==> config.mk <==
export PLATFORM = ihp-sg13g2
export DESIGN_NAME = stream_demux
export DESIGN_NICKNAME = d
export VERILOG_FILES = /design/src/rtl/stream_demux.sv
export SDC_FILE = /design/constraint.sdc
export NUM_CORES = 1
export LEC_CHECK = 0
export BUFFER_PORTS_ARGS = -buffer_cell sg13g2_buf_2
export CORE_ASPECT_RATIO = 1.4
export CORE_MARGIN = 20
export CORE_UTILIZATION = 55
export CTS_CLUSTER_DIAMETER = 100
export DETAILED_ROUTE_END_ITERATION = 7
export GPL_TIMING_DRIVEN = 1
export PLACE_DENSITY = 0.94
export REMOVE_ABC_BUFFERS = 1
export SLEW_MARGIN = 20
export SYNTH_ARGS = -nofsm -noshare
export SYNTH_HDL_FRONTEND = slang
export SYNTH_SLANG_ARGS = --single-unit
==> constraint.sdc <==
create_clock -name clk -period 2.5 [get_ports clk]
set_clock_uncertainty 0.2 [all_clocks]
set_input_delay 0.375 -clock clk [delete_from_list [all_inputs] [get_ports clk]]
set_output_delay 0.375 -clock clk [all_outputs]
set_load 0.03 [all_outputs]
==> src/rtl/stream_demux.sv <==
// stream_demux: 1-to-N valid/ready stream demultiplexer.
// The channel is chosen by `sig` on the first beat of a packet and held until
// `in_last`. Packets addressed past the last channel are swallowed and counted.
module stream_demux #(
    parameter int DATA_W = 8,
    parameter int N_CH   = 4,
    parameter int SEL_W  = 2
) (
    input  logic                     clk,
    input  logic                     rst_n,
    input  logic                     enable,
    input  logic [SEL_W-1:0]         sig,
    input  logic                     in_valid,
    output logic                     in_ready,
    input  logic [DATA_W-1:0]        in_data,
    input  logic                     in_last,
    output logic [N_CH-1:0]          out_valid,
    input  logic [N_CH-1:0]          out_ready,
    output logic [N_CH*DATA_W-1:0]   out_data,
    output logic [N_CH-1:0]          out_last,
    output logic                     busy,
    output logic                     err,
    output logic [7:0]               drop_cnt
);

    typedef enum logic [1:0] {
        IDLE   = 2'd0,
        LOCKED = 2'd1,
        DROP   = 2'd2
    } state_e;

    // One extra bit so N_CH == 2**SEL_W is representable in the compare.
    localparam logic [SEL_W:0] CH_LIM = (SEL_W+1)'(N_CH);

    state_e                  state_q, state_d;
    logic [SEL_W-1:0]        lock_ch_q, lock_ch_d;
    logic [N_CH-1:0]         out_valid_q, out_valid_d;
    logic [N_CH*DATA_W-1:0]  out_data_q, out_data_d;
    logic [N_CH-1:0]         out_last_q, out_last_d;
    logic                    err_q, err_d;
    logic [7:0]              drop_cnt_q, drop_cnt_d;

    logic                    sig_ok;
    logic [SEL_W-1:0]        target;
    logic                    tgt_ready;
    logic                    accept;
    logic                    route;

    // Handshake, per-channel output register updates and next-state logic.
    always_comb begin
        sig_ok    = ({1'b0, sig} < CH_LIM);
        target    = (state_q == LOCKED) ? lock_ch_q : sig;

        // A channel accepts when empty or draining this cycle (pass-through).
        tgt_ready = 1'b0;
        for (int k = 0; k < N_CH; k++) begin
            if (target == SEL_W'(k)) begin
                tgt_ready = !out_valid_q[k] | out_ready[k];
            end
        end

        case (state_q)
            IDLE:    in_ready = enable & (sig_ok ? tgt_ready : 1'b1);
            LOCKED:  in_ready = enable & tgt_ready;
            default: in_ready = enable;
        endcase

        accept = in_valid & in_ready;
        route  = accept & (((state_q == IDLE) & sig_ok) | (state_q == LOCKED));

        out_valid_d = out_valid_q;
        out_data_d  = out_data_q;
        out_last_d  = out_last_q;
        for (int k = 0; k < N_CH; k++) begin
            if (route && (target == SEL_W'(k))) begin
                out_valid_d[k]                = 1'b1;
                out_data_d[k*DATA_W +: DATA_W] = in_data;
                out_last_d[k]                 = in_last;
            end else if (out_ready[k]) begin
                out_valid_d[k] = 1'b0;
            end
        end

        state_d    = state_q;
        lock_ch_d  = lock_ch_q;
        err_d      = 1'b0;
        drop_cnt_d = drop_cnt_q;

        if (accept) begin
            case (state_q)
                IDLE: begin
                    if (sig_ok) begin
                        if (!in_last) begin
                            lock_ch_d = sig;
                            state_d   = LOCKED;
                        end
                    end else begin
                        err_d = 1'b1;
                        if (drop_cnt_q != 8'hFF) begin
                            drop_cnt_d = drop_cnt_q + 8'd1;
                        end
                        if (!in_last) begin
                            state_d = DROP;
                        end
                    end
                end
                LOCKED: if (in_last) state_d = IDLE;
                DROP:   if (in_last) state_d = IDLE;
                default: state_d = IDLE;
            endcase
        end
    end

    // State, output registers and status counters with synchronous reset.
    always_ff @(posedge clk) begin
        if (!rst_n) begin
            state_q     <= IDLE;
            lock_ch_q   <= '0;
            out_valid_q <= '0;
            out_data_q  <= '0;
            out_last_q  <= '0;
            err_q       <= 1'b0;
            drop_cnt_q  <= 8'd0;
        end else begin
            state_q     <= state_d;
            lock_ch_q   <= lock_ch_d;
            out_valid_q <= out_valid_d;
            out_data_q  <= out_data_d;
            out_last_q  <= out_last_d;
            err_q       <= err_d;
            drop_cnt_q  <= drop_cnt_d;
        end
    end

    assign out_valid = out_valid_q;
    assign out_data  = out_data_q;
    assign out_last  = out_last_q;
    assign busy      = (state_q != IDLE);
    assign err       = err_q;
    assign drop_cnt  = drop_cnt_q;

endmodule

## Word level (Yosys, flattened, before mapping)

Index checks and enable logic that the tools add are counted.

- Equality and inequality tests: 7
- Muxes and demuxes: 17
- Bitwise operators: 9
- Reductions and logical operators: 19

Operators by type and width:

| operator | count |
|---|---|
| 1-bit two-way mux | 13 |
| 2-bit nonzero test | 5 |
| 2-bit == test, second input constant | 3 |
| 2-bit two-way mux | 3 |
| 3-bit AND reduction | 2 |
| 1-bit OR | 5 |
| 2-bit by 1-bit == test with 1-bit output, second input constant | 2 |
| 1-bit logical AND | 4 |
| 1-bit zero test | 4 |
| 2-bit zero test | 2 |
| 2-bit one-hot mux with 2 select lines | 1 |
| 2-bit OR reduction | 2 |
| 1-bit bitwise AND | 3 |
| 2-bit by 1-bit != test with 1-bit output, second input constant | 1 |
| 2-bit != test, second input constant | 1 |
| 1-bit inverter | 1 |

- Flip-flop bits (word level): 44
- Input bits: 19
- Output and inout bits: 51
- Word-level logic and storage cells: 66

## Logic depth before layout (Yosys ltp)

Gate-level depths: netlist of the first run.

- Word-level depth: 13
- Gate-level depth with buffers: 7
- Gate-level depth less buffers: 4

## Worst setup path after synthesis of the first run

Ideal clock, no wire load.

- Kind: register -> output
- Start: register state_q[0]
- End: output port in_ready
- Data arrival time: 1.051 ns
- Data required time: 1.925 ns
- Slack: 0.874 ns
- Cell stages (with the launch flop): 7
- Path buffers: 2
- Path through: dfrbpq_1 -> buf_8 -> mux2_2 -> buf_8 -> mux2_2 -> mux2_1 -> and2_1

- Word-level cells in the longest chain between the ends: 9
- Elaborated cells between the ends (all ways): 14
- Those cells by class: 4 x eq/ne; 6 x mux; 1 x bitwise; 3 x reduce/logical

RTL lines:

| item | RTL line | text |
|---|---|---|
| start, declared | 35 | `state_e state_q, state_d;` |
| start signal, assigned | 125 | `state_q <= state_d;` |
| 2-bit by 1-bit == test with 1-bit output | 52, 62 |  |
| 2-bit two-way mux | 52 | `target = (state_q == LOCKED) ? lock_ch_q : sig;` |
| 2-bit zero test | 57 | `if (target == SEL_W'(k)) begin` |
| 1-bit two-way mux (4 in series) | 57 |  |
| 1-bit bitwise AND | 63, 64 |  |
| 1-bit two-way mux (*) | - |  |
| end, declared | 14 | `output logic in_ready,` |

Mark *: on every way between the ends. The rest lies on a longest branch, timed or not.

## Worst setup path after layout of the first run

Same ends and word-level chain as after synthesis.

==> metrics.yaml, run 1 <==
drtAntennaViolNets: 0
syn_to_final_growth_pct: 24.3
ys.flop_type: "dfrbpq_1"
ys_seq_area_share_pct: 54.0
drv_fanout: 0
die_area_sq_mm: 0.0155
numClockSinks: 43
cts_setup_buffers: 0
fillers: 313
power_density_mw_per_mm2: 282
layout.nets: 353
drive_gt1_share_pct: 22.3
grt_max_degree: 9
synth_seq_cells: 43
ir_drop_uv: 1330
finalMaxSlewViolations: 0
yosys-top-cells-count: "43 x dfrbpq_1, 33 x a21oi_1, 22 x buf_1"
crit_required_ns: 1.92
critPathBufInv: 2
die-width_um: 111
rsz0062_at_grt: "false"
grt_use_total_pct: 7.34
synth_most_common_cell: "dfrbpq_1"
critical_path_class: "register to output pin"
synth_top_area_share_pct: 54.0
yosys.cell_types.count: 25
leakagePower_nw: 138
gp_congestion: 0.517
die_h_um: 140
dpl.cell_count: 323
grt_pass1_wl_mm: 12.2
worst_path_largest_cell_delay_ns: 0.23
synth_comb_area_leader: "simple AND/OR/NAND/NOR gates"
hold_viol: 0
cts_max_level: 3
worstPathCellList: "mux2_2 > buf_1 > mux2_2 > mux2_1 > and2_1 > buf_2"
cts_root_buf: "buf_4"
synth_mux_area_share_pct: 8.14
cp-start-kind: "register"
n_antenna_cell: 0
clock_latency_ns: 0.22
antenna_found_initial: 0
initial_core_util_pct: 58.5
synth_xor_area_share_pct: 0
avgSynthCellArea_sq_um: 17.7
postPlaceCellArea_sq_mm: 0.00469
cpLargestDelayFamily: "multiplexers"
max_freq_mhz: 529
first_pass_iters: 4
drc: 0
drt-wirelength-per-cell_um: 24.5
cts_tree: "built"
vias: 1847
instances_no_fill: 337
synth_simple_gate_area_share_pct: 17.6
final_area_sq_mm: 0.00485
grt_overflow: 0
finalSetupViolations: 0
core.rowCount: 25
clk_transition_reported_paths_ns: 0.05
viasPerCell: 5.48
setup_tns_ns: 0
hpwlAfterDp_mm: 6.75
critical-path-slowest-cell: "mux2_2"
coreArea_sq_mm: 0.00667
synthCells: 220
max_cap_violations: 0
ctsResizeCount: 0
io_pins: 70
drtIter0Drc: 115
yosys.area.top_type: "dfrbpq_1"
synth.area.top_cells: "dfrbpq_1 54%, a21oi_1 7.7%, mux2_1 5.1%, o21ai_1 4.7%, nand3_1 4.4%"
syn_area_sq_mm: 0.00390
hold_path.class: "register to register"
clk_path_buf_depth: 2
slew_headroom_pct: 89.0
arrival_ns: 1.31
postCtsHoldBufs: 0
status: "complete, no violations"
period_share_pct: 75.6
period_needed_ns: 1.89
cts_buffers: 9
grt_pass1_vias: 1798
synth_compound_area_share_pct: 12.9
cp-end-kind: "output pin"
tapCellCount: 0
crit_fanout: 5
portBuffers: 60
ys_warn_count: 1
crit_top_cell: "mux2_2"
wirelength_mm: 8.27
worst_pin_slew_ns: 0.275
-- logic make-up after synthesis --
kind of cell           Yosys count
AOI/OAI and AO/OA               55
and+or+nand+nor                 75
DFF                             43
buffers and inverters           29
other                            2
muxes                           16
-- report_power, final --
part           switching [W]  internal, W  total, W
clock               0.000150     0.000138  0.000288
sequential        0.00000606     0.000950  0.000956
combinational      0.0000772    0.0000439  0.000121
-- path summary, 6_finish.rpt --
path	start	end	slack [ns]	depth (start not counted)
max	state_q[0]	in_ready	0.61	6
min	out_data[13]	out_data[13]	0.11	2
max reg2reg	state_q[0]	out_data[5]	0.83	7
min reg2reg	out_data[13]	out_data[13]	0.11	2
-- layout by cell type (no fill, tap or decap), types with 2 or more instances in the layout --
cell	n
buf_2	60
dfrbpq_1	43
tiehi	43
a21oi_1	33
o21ai_1	20
nand3_1	19
buf_1	19
nand2b_1	15
and2_1	13
nand2_1	13
mux2_1	11
tielo	9
buf_4	9
inv_1	8
mux2_2	4
nor2b_1	4
nand4_1	3
nor3_1	2
nor2_1	2
-- through the flow --
| step | total power, W | hold WS [ns] | setup slack (ns) | utilization, % |
|---|---|---|---|---|
| 2_1_floorplan | 0.00104 | 0.0832 | 0.885 | - |
| 3_3_place_gp | 0.00108 | 0.0945 | 0.679 | 70.3 |
| 3_5_place_dp | 0.00109 | 0.0981 | 0.661 | 70.3 |
| 4_1_cts | 0.00137 | 0.110 | 0.613 | 72.7 |
| 5_1_grt | 0.00141 | 0.128 | 0.542 | 72.7 |
| 6_report | 0.00137 | 0.108 | 0.611 | 72.7 |
-- registers in the layout, indices dropped and copies added (netlist names) --
name / count
state_q: 1
out_last: 4
out_valid: 4
lock_ch_q: 2
out_data: 32
-- area by class of cell --
type | count | area (sq um) | share of cell area (%)
clock buffers | 9 | 131 | 2.69
repair buffers | 79 | 682 | 14.1
tie cells | 52 | 377 | 7.78
flip-flops and latches | 43 | 2110 | 43.5
clock inverters | 5 | 27.2 | 0.561
multi-input cells | 146 | 1510 | 31.1
inverters | 3 | 16.3 | 0.337
-- metal layers --
metal | wire length [um] | GRT usage (%) | up-vias
Metal1 | - | - | 969
Metal2 | 4830 | 20.4 | 835
Metal3 | 3220 | 10.2 | 41
Metal4 | 193 | 0 | 2
Metal5 | 24 | 0 | -
-- worst reg2reg max path, stage by stage (launching register included) --
cell	delay (ns)
dfrbpq_1	0.21
mux2_2	0.22
buf_1	0.15
nor4_2	0.26
buf_1	0.18
buf_1	0.17
nand2b_1	0.11
a21oi_1	0.06
No activity file was read; power rests on OpenSTA's default activity.
==> inputs of run 2 (changes only) <==
Settings changed: CORE_UTILIZATION 55 to 47, PLACE_DENSITY 0.94 to 0.86.
Clock period 2.5 ns to 1.7 ns, I/O delays scaled along.
==> run 2 against run 1 <==
Net effect: first-iteration DRC count shrank 31%; setup slack lost 0.52 ns; design area grew 1.2%; non-clock buffer count grew 6; largest cell class unchanged.
==> metrics.yaml, run 2 (synthesis gave the netlist of run 1 again) <==
p_int_w: 0.00167
drv_fanout: 0
switching_share_pct: 17.4
period_needed_ns: 1.61
leakagePower_nw: 201
period_share_pct: 94.8
ir_drop_uv: 3990
cts_buffers: 9
setup_tns_ns: 0
most-common-layout-cells: "61 x buf_2, 43 x tiehi, 42 x dfrbpq_1, 33 x a21oi_1, 23 x buf_1"
instances_no_fill: 343
n_antenna_cell: 0
drtAntennaViolNets: 0
hp-start: "rst_n"
fillers: 439
setup_ws_ns: 0.0887
finalMaxSlewViolations: 0
clock_latency_ns: 0.23
die_area_sq_mm: 0.0173
reg2reg_from: "state_q[0]"
layout.nets: 359
crit_required_ns: 1.24
worstPathCellList: "mux2_2 > mux2_2 > mux2_1 > and2_1 > buf_2"
clk_path_buf_depth: 2
crit_top_cell: "mux2_2"
hold_depth: 2
portBuffers: 60
cts_max_level: 3
cp-end-kind: "output pin"
worst_path_largest_cell_delay_ns: 0.23
initial_core_util_pct: 49.7
rsz0062_at_grt: "false"
clk_transition_reported_paths_ns: 0.05
grt_use_metal2_pct: 18.6
utilization_pct: 62.6
reg2reg_to: "out_data[3]"
multiInputGateArea_sq_mm: 0.00151
switching_power_w: 0.000352
numClockSinks: 43
grt_max_degree: 9
status: "complete, no violations"
p_total_w: 0.00202
busiest_layer: "Metal2"
grt_overflow: 0
syn_to_final_growth_pct: 25.8
power_density_mw_per_mm2: 412
viasPerCell: 5.31
largest_reg_flops: 32
grt_use_total_pct: 6.75
grt_pass1_vias: 1839
critical_path_class: "register to output pin"
max_freq_mhz: 621
slew_headroom_pct: 88.2
power_frac_comb_pct: 8.9
place_ws_ns: 0.160
io_pins: 70
crit_start: "state_q[0]"
coreArea_sq_mm: 0.00784
die_h_um: 148
p_clk_share_pct: 21.4
dpl.cell_count: 327
wirelength_mm: 8.42
max_cap_violations: 0
hold_path.class: "input port to register"
min_delay_worst_endpoint: "out_last[3]"
cts_tree: "built"
regArea_sq_mm: 0.00211
mostFrequentLayoutCell: "buf_2"
gp_congestion: 0.521
core.rowCount: 27
drc: 0
seqPwrFrac_pct: 69.7
drive_gt1_share_pct: 22.4
r2r_slack_ns: 0.12
hold_viol: 0
grt_util_metal4_pct: 0
drt-wirelength-per-cell_um: 24.6
crit_fanout: 5
grt_pass1_wl_mm: 12.6
cts_root_buf: "buf_4"
cp-start-kind: "register"
drtIter0Drc: 79
critical-path-slowest-cell: "mux2_2"
antenna_found_initial: 0
finalSetupViolations: 0
hpwlAfterDp_mm: 6.88
worst_pin_slew_ns: 0.296
vias: 1820
tapCellCount: 0
use_metal3_pct: 9.63
first_pass_iters: 4
arrival_ns: 1.16
die-width_um: 117
reg2reg_depth: 6
run 2: cell type report:
cell class	instances	area share, %
inverters	3	0.333
clock buffers	9	2.66
flip-flops and latches	43	43.0
repair buffers	85	15.0
multi-input cells	146	30.7
tie cells	52	7.70
clock inverters	5	0.555
run 2: worst max path at each step:
stage	end	slack, ns
floorplan	out_data[24]	0.08
global placement	in_ready	0.24
detailed placement	out_data[3]	0.16
CTS	in_ready	0.01
global route	out_data[9]	0.03
finish	in_ready	0.09
run 2: timing repair:
item | CTS | global route
resized for setup | 0 | 1
setup buffers | 0 | 1
hold buffers | 0 | 1
endpoints found under the setup margin | 0 | 1
hold endpoints to repair | 0 | 1
run 2: critical path: cells and delay by family (launching register included):
| kind | cells | cell delay (ns) |
|---|---|---|
| mux | 3 | 0.53 |
| flops | 1 | 0.22 |
| buf+inv | 1 | 0.11 |
| simple gates | 1 | 0.08 |
run 2: power by group through the flow:
stage          logic (W)  clock network [W]  registers, W
5_1_grt         0.000196           0.000484       0.00141
6_report        0.000180           0.000432       0.00141
4_1_cts         0.000175           0.000444       0.00141
3_3_place_gp    0.000171                  0       0.00142
2_1_floorplan  0.0000856                  0       0.00144
3_5_place_dp    0.000175                  0       0.00142
run 2: routing by layer:
layer	wire [um]	vias to the layer above	part of all wire, %
Metal5	0	-	0
Metal4	186	0	2.2
Metal3	3330	43	40
Metal2	4900	800	58
Metal1	-	977	-
run 2: metrics by stage:
stage | hold slack, ns | cell area [sq um]
floorplan | 0.0832 | 4010
detailed placement | 0.100 | 4720
finish | 0.0255 | 4900
CTS | 0.000629 | 4880
global placement | 0.0937 | 4720
global route | 0.0140 | 4900
==> inputs of run 3 (changes only) <==
--- a/config.mk
+++ b/config.mk
@@ -12,5 +12,4 @@
 export CTS_CLUSTER_DIAMETER = 100
 export DETAILED_ROUTE_END_ITERATION = 7
-export GPL_TIMING_DRIVEN = 1
 export PLACE_DENSITY = 0.86
 export REMOVE_ABC_BUFFERS = 1
==> constraint.sdc (replaced) <==
create_clock -name clk -period 1.4 [get_ports clk]
set_clock_uncertainty 0.2 [all_clocks]
set_input_delay 0.14 -clock clk [delete_from_list [all_inputs] [get_ports clk]]
set_output_delay 0.14 -clock clk [all_outputs]
set_load 0.03 [all_outputs]
==> run 3 against run 2 <==
Net effect: the run now ends with negative setup slack unresolved; setup slack worse by 0.12 ns; via count up 6.9%; global-route usage up 0.35 points; sequential power up 21%; critical endpoint unchanged.
==> metrics.yaml, run 3 (synthesis gave the netlist of run 1 again) <==
wl_metal3_mm: 3.54
cp-start-kind: "register"
max_cap_violations: 0
hold_path.class: "input port to register"
period_share_pct: 102
crit_required_ns: 1.06
finalSetupViolations: 4
setup_ws_ns: -0.0272
grt_pass1_wl_mm: 13.3
core.rowCount: 27
instances_no_fill: 364
power_density_mw_per_mm2: 476
hpwlAfterDp_mm: 6.81
arrival_ns: 1.09
violations: "negative setup slack"
finalMaxSlewViolations: 0
postPlaceCellArea_sq_mm: 0.00475
cts_max_level: 3
final_area_sq_mm: 0.00524
portBuffers: 60
n_antenna_cell: 0
cts_tree: "built"
die-width_um: 117
viasPerCell: 5.34
worst_path_largest_cell_delay_ns: 0.20
route.metal4.wl_um: 385
gp_congestion: 0.536
period_needed_ns: 1.43
grt_overflow: 0
drc: 0
layout.nets: 380
first_pass_iters: 4
clk_transition_reported_paths_ns: 0.05
mostFrequentLayoutCell: "buf_2"
drtIter0Drc: 84
drive_gt1_share_pct: 24.2
die_h_um: 148
crit_fanout: 4
setup_tns_ns: -0.0449
rsz0062_at_grt: "true"
largest_reg_flops: 32
numClockSinks: 43
drv_fanout: 0
hold_viol: 0
initial_core_util_pct: 49.7
critical-path-slowest-cell: "dfrbpq_2"
worstPathCellList: "mux2_2 > mux2_2 > mux2_1 > and2_1 > buf_8"
cts_buffers: 9
wirelength_mm: 8.89
coreArea_sq_mm: 0.00784
clock_latency_ns: 0.23
max_freq_mhz: 701
grt_max_degree: 9
dpl.cell_count: 327
cts_root_buf: "buf_4"
worst_pin_slew_ns: 0.334
die_area_sq_mm: 0.0173
io_pins: 70
crit_top_cell: "mux2_2"
critical_path_class: "register to output pin"
metal2_length_mm: 4.96
ir_drop_uv: 3680
antenna_found_initial: 0
clk_path_buf_depth: 2
leakagePower_nw: 190
drtAntennaViolNets: 0
status: "finished with violations"
slew_headroom_pct: 86.7
tapCellCount: 0
most-common-layout-cells: "66 x buf_2, 43 x tiehi, 41 x dfrbpq_1, 33 x a21oi_1, 21 x buf_1"
grt_pass1_vias: 1998
grt_use_total_pct: 7.10
fillers: 399
drt-wirelength-per-cell_um: 24.4
vias: 1945
syn_to_final_growth_pct: 34.4
cp-end-kind: "output pin"
## run 3: changes by cell type in the layout (fill, tap and decap cells not counted)
cell	before	now
dlygate4sd3_1	1	14
buf_2	61	66
buf_4	9	12
buf_1	23	21
buf_8	0	2
dfrbpq_1	42	41
dfrbpq_2	1	2
## run 3: layer usage
metal | part of all wire, % | vias up | track usage (%)
Metal1 | - | 1022 | -
Metal2 | 56 | 869 | 19.7
Metal3 | 40 | 54 | 10.0
Metal4 | 4.3 | 0 | 0
Metal5 | 0 | - | 0
## run 3: area by class of cell
cell class	instances	area, sq um	share of cell area (%)
clock inverters	5	27.2	0.519
flip-flops and latches	43	2110	40.3
repair buffers	106	1070	20.4
tie cells	52	377	7.20
inverters	3	16.3	0.312
multi-input cells	146	1510	28.8
clock buffers	9	131	2.49
## run 3: final timing paths
| kind | depth (start not counted) | to | startpoint | slack (ns) |
|---|---|---|---|---|
| worst max-delay path | 5 | in_ready | state_q[0] | -0.03 |
| worst min-delay path | 4 | lock_ch_q[1] | sig[1] | 0.05 |
| worst max register to register | 7 | out_data[27] | state_q[0] | -0.01 |
| worst min register to register | 2 | out_data[19] | out_data[19] | 0.11 |
## run 3: report_power, final
group          total [W]  switching, W  internal [W]
Sequential       0.00171     0.0000111       0.00170
Clock           0.000531      0.000284      0.000247
Combinational   0.000254      0.000145      0.000110
## run 3: timing repair
action,in CTS,in global routing
pin swaps,1,2
endpoints found under the hold margin,35,0
hold buffers,14,0
setup endpoints to repair,1,32
setup buffers,8,2
resized for setup,4,5
## run 3: critical path: cells and delay by family, from the launching register on
family	cells	cell delay, ns
buffers and inverters	1	0.09
multiplexers	3	0.48
flip-flops	1	0.20
AND/OR/NAND/NOR	1	0.09
## run 3: stage by stage
| stage | setup slack (ns) | power (W) | utilization [%] | hold slack (ns) |
|---|---|---|---|---|
| floorplan | -0.215 | 0.00186 | - | 0.0246 |
| global placement | 0.0799 | 0.00194 | 60.6 | 0.0905 |
| detailed placement | 0.0415 | 0.00194 | 60.6 | 0.0949 |
| CTS | -0.0344 | 0.00250 | 66.5 | 0.00620 |
| global route | -0.0827 | 0.00257 | 66.9 | 0.0484 |
| finish | -0.0272 | 0.00249 | 66.9 | 0.0537 |
